`src/rtl/serial_subtractor32.sv`:
```
// Digit-serial subtractor: diff = a - b - bin, DIGIT bits per clock, borrow rippled across cycles.
// Results (diff, bout, ovf) update only on the completing edge and hold until the next completion.
module serial_subtractor32 #(
    parameter int WIDTH = 32,
    parameter int DIGIT = 4
) (
    input  logic             clk,
    input  logic             rst,
    input  logic             start,
    input  logic [WIDTH-1:0] a,
    input  logic [WIDTH-1:0] b,
    input  logic             bin,
    output logic             busy,
    output logic             done,
    output logic [WIDTH-1:0] diff,
    output logic             bout,
    output logic             ovf
);

    localparam int NSLICE = WIDTH / DIGIT;
    localparam int KW     = (NSLICE > 1) ? $clog2(NSLICE) : 1;
    localparam logic [KW-1:0] K_LAST = KW'(NSLICE - 1);

    generate
        if ((DIGIT < 1) || (WIDTH % DIGIT != 0)) begin : g_bad_digit
            $error("serial_subtractor32: DIGIT must evenly divide WIDTH");
        end
    endgenerate

    typedef enum logic [1:0] {
        S_IDLE,
        S_RUN,
        S_DONE
    } state_t;

    state_t           state;
    state_t           state_nxt;
    logic [WIDTH-1:0] a_q;
    logic [WIDTH-1:0] b_q;
    logic [WIDTH-1:0] part_q;
    logic [WIDTH-1:0] part_nxt;
    logic             borrow_q;
    logic [KW-1:0]    k_q;
    logic [DIGIT:0]   slice_sub;
    logic             last;
    logic             accept;

    // One extra bit on the slice difference: its MSB is the borrow out of the slice.
    always_comb begin
        slice_sub = {1'b0, a_q[k_q*DIGIT +: DIGIT]}
                  - {1'b0, b_q[k_q*DIGIT +: DIGIT]}
                  - {{DIGIT{1'b0}}, borrow_q};
        part_nxt = part_q;
        part_nxt[k_q*DIGIT +: DIGIT] = slice_sub[DIGIT-1:0];
    end

    assign last   = (k_q == K_LAST);
    assign accept = start && (state != S_RUN);

    always_ff @(posedge clk) begin
        if (rst) begin
            state <= S_IDLE;
        end else begin
            state <= state_nxt;
        end
    end

    always_comb begin
        state_nxt = state;
        busy      = 1'b0;
        done      = 1'b0;
        case (state)
            S_IDLE: begin
                if (start) state_nxt = S_RUN;
            end
            S_RUN: begin
                busy = 1'b1;
                if (last) state_nxt = S_DONE;
            end
            S_DONE: begin
                done      = 1'b1;
                state_nxt = start ? S_RUN : S_IDLE;
            end
            default: state_nxt = S_IDLE;
        endcase
    end

    always_ff @(posedge clk) begin
        if (rst) begin
            a_q      <= '0;
            b_q      <= '0;
            part_q   <= '0;
            borrow_q <= 1'b0;
            k_q      <= '0;
            diff     <= '0;
            bout     <= 1'b0;
            ovf      <= 1'b0;
        end else if (accept) begin
            a_q      <= a;
            b_q      <= b;
            borrow_q <= bin;
            part_q   <= '0;
            k_q      <= '0;
        end else if (state == S_RUN) begin
            part_q   <= part_nxt;
            borrow_q <= slice_sub[DIGIT];
            if (!last) begin
                k_q <= k_q + KW'(1);
            end else begin
                // Publish only the fully assembled result; partials stay internal.
                diff <= part_nxt;
                bout <= slice_sub[DIGIT];
                ovf  <= (a_q[WIDTH-1] != b_q[WIDTH-1]) && (part_nxt[WIDTH-1] != a_q[WIDTH-1]);
            end
        end
    end

endmodule

```
`config.mk`:
```
export PLATFORM = asap7
export DESIGN_NAME = serial_subtractor32
export DESIGN_NICKNAME = d
export VERILOG_FILES = /design/src/rtl/serial_subtractor32.sv
export SDC_FILE = /design/constraint.sdc
export NUM_CORES = 1
export LEC_CHECK = 0
export BUFFER_PORTS_ARGS = -buffer_cell BUFx4_ASAP7_75t_R
export CORE_ASPECT_RATIO = 1.75
export CORE_MARGIN = 1
export CORE_UTILIZATION = 50
export CORNER = WC
export CTS_CLUSTER_SIZE = 28
export DETAILED_ROUTE_END_ITERATION = 16
export GPL_TIMING_DRIVEN = 0
export PLACE_DENSITY = 0.73
export SYNTH_ARGS = -nofsm -noshare
export SYNTH_HDL_FRONTEND = slang
export SYNTH_SLANG_ARGS = --single-unit
```
`constraint.sdc`:
```
# times in ps, capacitances in fF
create_clock -name clk -period 1797 [get_ports clk]
set_input_delay 359.4 -clock clk [delete_from_list [all_inputs] [get_ports clk]]
set_output_delay 359.4 -clock clk [all_outputs]
set_load 10 [all_outputs]
```
==> After elaboration in Yosys (flattened, before gate mapping) <==
Index checks and enable logic that the tools add are counted.
{ "word_totals": {"reg_bits": 136, "inputBits": 68, "out_inout_bits": 36, "wordCells": 44} }
{ "op_classes": {"n_addsub": 4, "eq_ne": 8, "shift": 4, "mux": 9, "bitwise": 2, "n_reduce_logical": 8} }
{ "op_table": {"columns": ["op", "count"], "rows": [
  ["variable part select 32 x 6 -> 4 bit", 2],
  ["negation 5 -> 34 bit", 1],
  ["variable shift 4 x 34 -> 32 bit (first input constant)", 1],
  ["variable part select 4 x 34 -> 32 bit", 1],
  ["bitwise mux 32 bit", 1],
  ["case mux 2 bit (3 select lines)", 1],
  ["2-to-1 mux 1 bit", 5],
  ["subtractor 4 x 4 -> 5 bit", 1],
  ["subtractor 5 x 1 -> 5 bit", 1],
  ["2-to-1 mux 2 bit", 2],
  ["!= test 2 bit (second input constant)", 2],
  ["AND reduction 2 bit", 2],
  ["adder 3 x 1 -> 3 bit (second input constant)", 1],
  ["equality test 3 bit (second input constant)", 1],
  ["AND reduction 3 bit", 1],
  ["equality test 2 x 1 -> 1 bit (second input constant)", 1],
  ["equality test 2 bit (second input constant)", 1],
  ["logical AND 1 bit", 2],
  ["logical NOT 2 bit", 1],
  ["!= test 1 bit", 2],
  ["!= test 2 x 1 -> 1 bit (second input constant)", 1],
  ["inverter 1 bit", 2],
  ["nonzero test 2 bit", 1],
  ["OR reduction 2 bit", 1]
]} }

==> Longest topological paths before layout <==
{ "depth": {"depth_word": 7, "depth_mapped": 15, "mapped_depth_nobuf": 12} }

==> Worst setup path after synthesis <==
Ideal clock, no wire load.
{ "synth_path": {"path_kind": "register to register", "startpoint": "register k_q[1]", "endpoint": "register diff[31]", "setup_ps": 26.9, "arrival_ps": 665.9, "slack_ps": 1104.2, "stages_incl_launch_ff": 16, "path_buffers": 4, "period_less_slack_ps": 692.8, "cell_sequence": "DFFHQNx1 BUFx6f BUFx2 BUFx2 NAND2x1 OA211x2 OR3x1 OA21x2 FAx1 INVx1 FAx1 MAJx2 XNOR2x1 OR2x2 OA211x2 BUFx6f"} }
{ "synth_between": {"elab_chain_len": 5} }
{ "synth_lines": {"columns": ["element", "line_no", "text"], "rows": [
  ["start: declaration", "43", "logic [KW-1:0] k_q;"],
  ["start signal: assignment", "108", "k_q <= k_q + KW'(1);"],
  ["variable part select 32 x 6 -> 4 bit, on equally long branches", "50, 51", null],
  ["subtractor 4 x 4 -> 5 bit", "51", "- {1'b0, b_q[k_q*DIGIT +: DIGIT]}"],
  ["subtractor 5 x 1 -> 5 bit", "52", "- {{DIGIT{1'b0}}, borrow_q};"],
  ["variable part select 4 x 34 -> 32 bit", "54", "part_nxt[k_q*DIGIT +: DIGIT] = slice_sub[DIGIT-1:0];"],
  ["bitwise mux 32 bit", "54", null],
  ["end signal: assignment", "111", "diff <= part_nxt;"],
  ["end: declaration", "15", "output logic [WIDTH-1:0] diff,"]
]} }
Parallel ways exist; a longest one is shown, timed or not.
A chain may end at the register's enable or synchronous reset.

==> Worst setup path after layout <==
{ "layout_path": {"startpoint": "register k_q[1]", "endpoint": "register part_q[21]"} }
{ "layout_between": {"elab_chain_len": 5} }
{ "layout_lines": {"columns": ["element", "line_no", "text"], "rows": [
  ["variable part select 32 x 6 -> 4 bit, on equally long branches", "50, 51", null],
  ["subtractor 4 x 4 -> 5 bit", "51", null],
  ["subtractor 5 x 1 -> 5 bit", "52", null],
  ["variable part select 4 x 34 -> 32 bit", "54", null],
  ["bitwise mux 32 bit *", "54", null],
  ["end signal: assignment", "105", "part_q <= part_nxt;"],
  ["end: declaration", "40", "logic [WIDTH-1:0] part_q;"]
]} }
Mark *: on every way between the ends. The rest lies on a longest branch, timed or not.

==> metrics.md <==
| Metric | Value |
|---|---|
| Vias in the first global route | `6426` |
| Capture point of the worst reg-to-reg path | `part_q[21]` |
| Crit Path Class | `reg2reg` |
| Layer carrying the most global-route usage | `M3` |
| First-pass GRT wire length | `3150 microns` |
| Clock skew after layout | `9.99 ps` |
| Power density over the cells | `1580 nW/um^2` |
| Leakage power figure | `1600 nW` |
| Startpoint of the worst register-to-register path | `k_q[1]` |
| Antenna diode count | `0` |
| Total area of multi-input combinational cells | `39.2 sq um` |
| Die Footprint | `246 sq um` |
| Sink Count | `132` |
| Unrepaired setup endpoints after global routing | `no` |
| Synthesized instance count | `734` |
| Final Instance Count excl. Fillers | `1001` |
| Net count of the finished layout | `927` |
| Number of DRC violations after detailed-routing iteration 0 | `122` |
| Commonest non-fill, non-tap cell in the layout | `BUFx2` |
| R2r worst-path depth | `12` |
| Most common flop cell mapped by yosys | `DFFHQNx1` |
| Crit path required time | `1899 ps` |
| Number of filler cells placed in the layout | `997` |
| Area grow syn2layout | `21.4%` |
| Floorplan die width | `12.3 microns` |
| Peak clock frequency supported by timing | `1200 MHz` |
| Routing usage on M4 | `2.58%` |
| Worst voltage drop across the vdd grid | `0.000814 V` |
| Final Hold Fails | `0` |
| Final critical path time including I/O delays and setup | `835 ps` |
| Buffers on Ports | `102` |
| Number of optimization iterations in the first detailed-route pass | `4` |
| Clock Tree Root | `BUFx4` |
| Final setup TNS | `0 ps` |
| Placed Cells | `968` |
| Core region area | `183 sq um` |
| Post-detailed-placement half-perimeter wirelength | `1600 microns` |
| Cell Area, Synth | `92.8 sq um` |
| CTS tree | `done` |
| DR vias/cell | `6.53` |
| Number of library cell types mapped by synthesis | `36` |
| Post-cts hold buffer count | `0` |
| Hold path startpoint | `part_q[23]` |
| Status | `complete, no violations` |
| Cells taking the most area after synthesis | `DFFHQNx1 (41%), OA211x2 (14%), BUFx2 (12%)` |
| Synthesis warning total | `1` |
| Most frequent cells in the layout | `BUFx2 (157), DFFHQNx1 (132), OA211x2 (113), BUFx4 (103), NAND2x1 (97)` |
| Worst-case register-to-register setup slack | `962 ps` |
| Worst Tran Pin Value | `319 ps` |
| CP Capture Type | `flop` |
| Length of routed M4 wiring | `122 microns` |
| Overall power of the completed layout | `0.178 mW` |
| Synth Area per Inst | `0.126 sq um` |
| Worst-case hold path end point | `diff[23]` |
| Count of buffers added by post-CTS timing repair for setup | `0` |
| Deepest clock path buffer count | `2` |
| Routability Congestion | `0.578` |
| Clock buffer count from CTS | `17` |
| Final global-route overflow total | `0` |
| Wire length per cell | `2.04 microns` |
| Min-Delay Path Depth | `1` |
| Maximum number of pins on one net before global-route repair | `17` |
| Max-slew violations | `0` |
| Tightest slew margin relative to the limit | `0.392%` |
| Vias | `6535` |
| Final cell utilization of the core | `61.6%` |
| Share of flip-flops with an asynchronous set or reset | `0%` |
| Routed wl M3 | `1160 microns` |
| Post-route clock period utilization | `46.5%` |
| Seq cells post-synth | `132` |
| Resized cells post-CTS | `0` |
| Number of placement rows | `66` |
| Count of final setup violators | `0` |
| Num ports | `104` |
| Starting Density | `50.8%` |
| Portion of synthesized cell area occupied by the leading cell type | `41.5%` |
| Arrival time of the worst setup path | `937 ps` |
| Clock Latency Late Sink | `126 ps` |
| M2 usage in global routing | `17.9%` |
| Total routed wirelength | `2040 microns` |
| Synthesized netlist net count | `804` |
| Antenna Violating Nets Remaining | `0` |
| Fraction of layout cells with a size suffix above 1 | `53.5%` |
| Worst-case hold slack | `75.8 ps` |
| Die span in y | `20.0 microns` |
| M3 global-route usage | `24.1%` |
| Cell taking the most area after synthesis | `DFFHQNx1` |
| Clock-pin slew on the worst setup and hold paths | `24 ps` |
| Largest fanout of any net on the critical path | `10` |
| Remaining design rule violation count | `0` |
| Kind of start point of the critical path | `flop` |
| M2 routed wirelength after detailed routing | `643 microns` |
| HP Class | `reg2reg` |
| Global router's overall resource usage | `10.2%` |
| Count of maximum capacitance violations | `0` |
| Area taken by flip-flops and latches | `38.5 sq um` |
| Part of the Yosys area used for sequential elements | `41.5%` |
| H-tree lvl count | `4` |
metal layers:
| metal | share of wire (%) | vias to the layer above |
|---|---|---|
| M7 | 0 | - |
| M6 | 0 | 0 |
| M5 | 5.3 | 0 |
| M4 | 6.0 | 90 |
| M3 | 57 | 315 |
| M2 | 32 | 3515 |
| M1 | - | 2615 |
registers in the layout, indices dropped and copies added, names as in the netlist:
register / cells
a_q: 32
b_q: 32
borrow_q: 1
bout: 1
diff: 32
k_q: 3
ovf: 1
part_q: 28
state: 2
how the worst max path moves through the flow:
stage	slack, ps	depth (start not counted)	start	end
5_1_grt	941	12	k_q[1]	part_q[21]
6_report	962	12	k_q[1]	part_q[21]
3_3_place_gp	976	12	k_q[1]	part_q[21]
3_5_place_dp	979	12	k_q[1]	part_q[21]
2_1_floorplan	1104	15	k_q[1]	diff[31]
4_1_cts	975	12	k_q[1]	part_q[21]
worst max-delay path: stages (launching register included):
cell and delay (ps):
DFFHQNx1 81, BUFx6f 37, BUFx2 52, BUFx2 65
NAND2x1 20, OA211x2 56, OR3x1 51, OA21x2 34
FAx1 37, INVx1 29, FAx1 221, OA211x2 91
BUFx2 30
report_power, final:
part           internal, mW  switching (mW)
registers            0.0726         0.00237
logic                0.0155          0.0130
clock network        0.0447          0.0287
cell usage after synthesis, drive strengths merged, types with 2 or more instances:
| cell | instances |
|---|---|
| OA21 | 11 |
| XNOR2 | 4 |
| OA222 | 2 |
| INV | 63 |
| OA22 | 6 |
| DFFHQN | 132 |
| AND3 | 8 |
| MAJ | 2 |
| OR5 | 6 |
| NOR2 | 12 |
| AND2 | 21 |
| BUF | 162 |
| NAND2 | 97 |
| AO32 | 4 |
| OR2 | 6 |
| AO21 | 45 |
| OAI22 | 2 |
| FA | 2 |
| AOI21 | 16 |
| OR3 | 10 |
| OA211 | 113 |
| OAI21 | 3 |
| OA31 | 2 |
cell type report:
type | instances | area share [%]
Tap cell | 132 | 3.42
Sequential cell | 132 | 34.2
Clock inverter | 9 | 0.673
Inverter | 63 | 2.47
Timing Repair Buffer | 104 | 9.37
Buffer | 162 | 10.9
Multi-Input combinational cell | 377 | 34.8
Clock buffer | 22 | 4.15
per-stage QoR:
stage	setup slack, ps	instance area [sq um]
floorplan	1104	92.8
global placement	976	107
detailed placement	979	107
CTS	975	113
global route	941	113
finish	962	113
cells by family (layout without fill, tap and decap cells):
group	count (synthesis)	after routing	synth area share, %
buf+inv	225	360	16.2
compound gates	207	207	25.1
simple gates	162	162	15.7
flops	132	132	41.5
fa+ha+maj	4	4	0.723
xor+xnor	4	4	0.723
(Power assumes the default switching activity.)
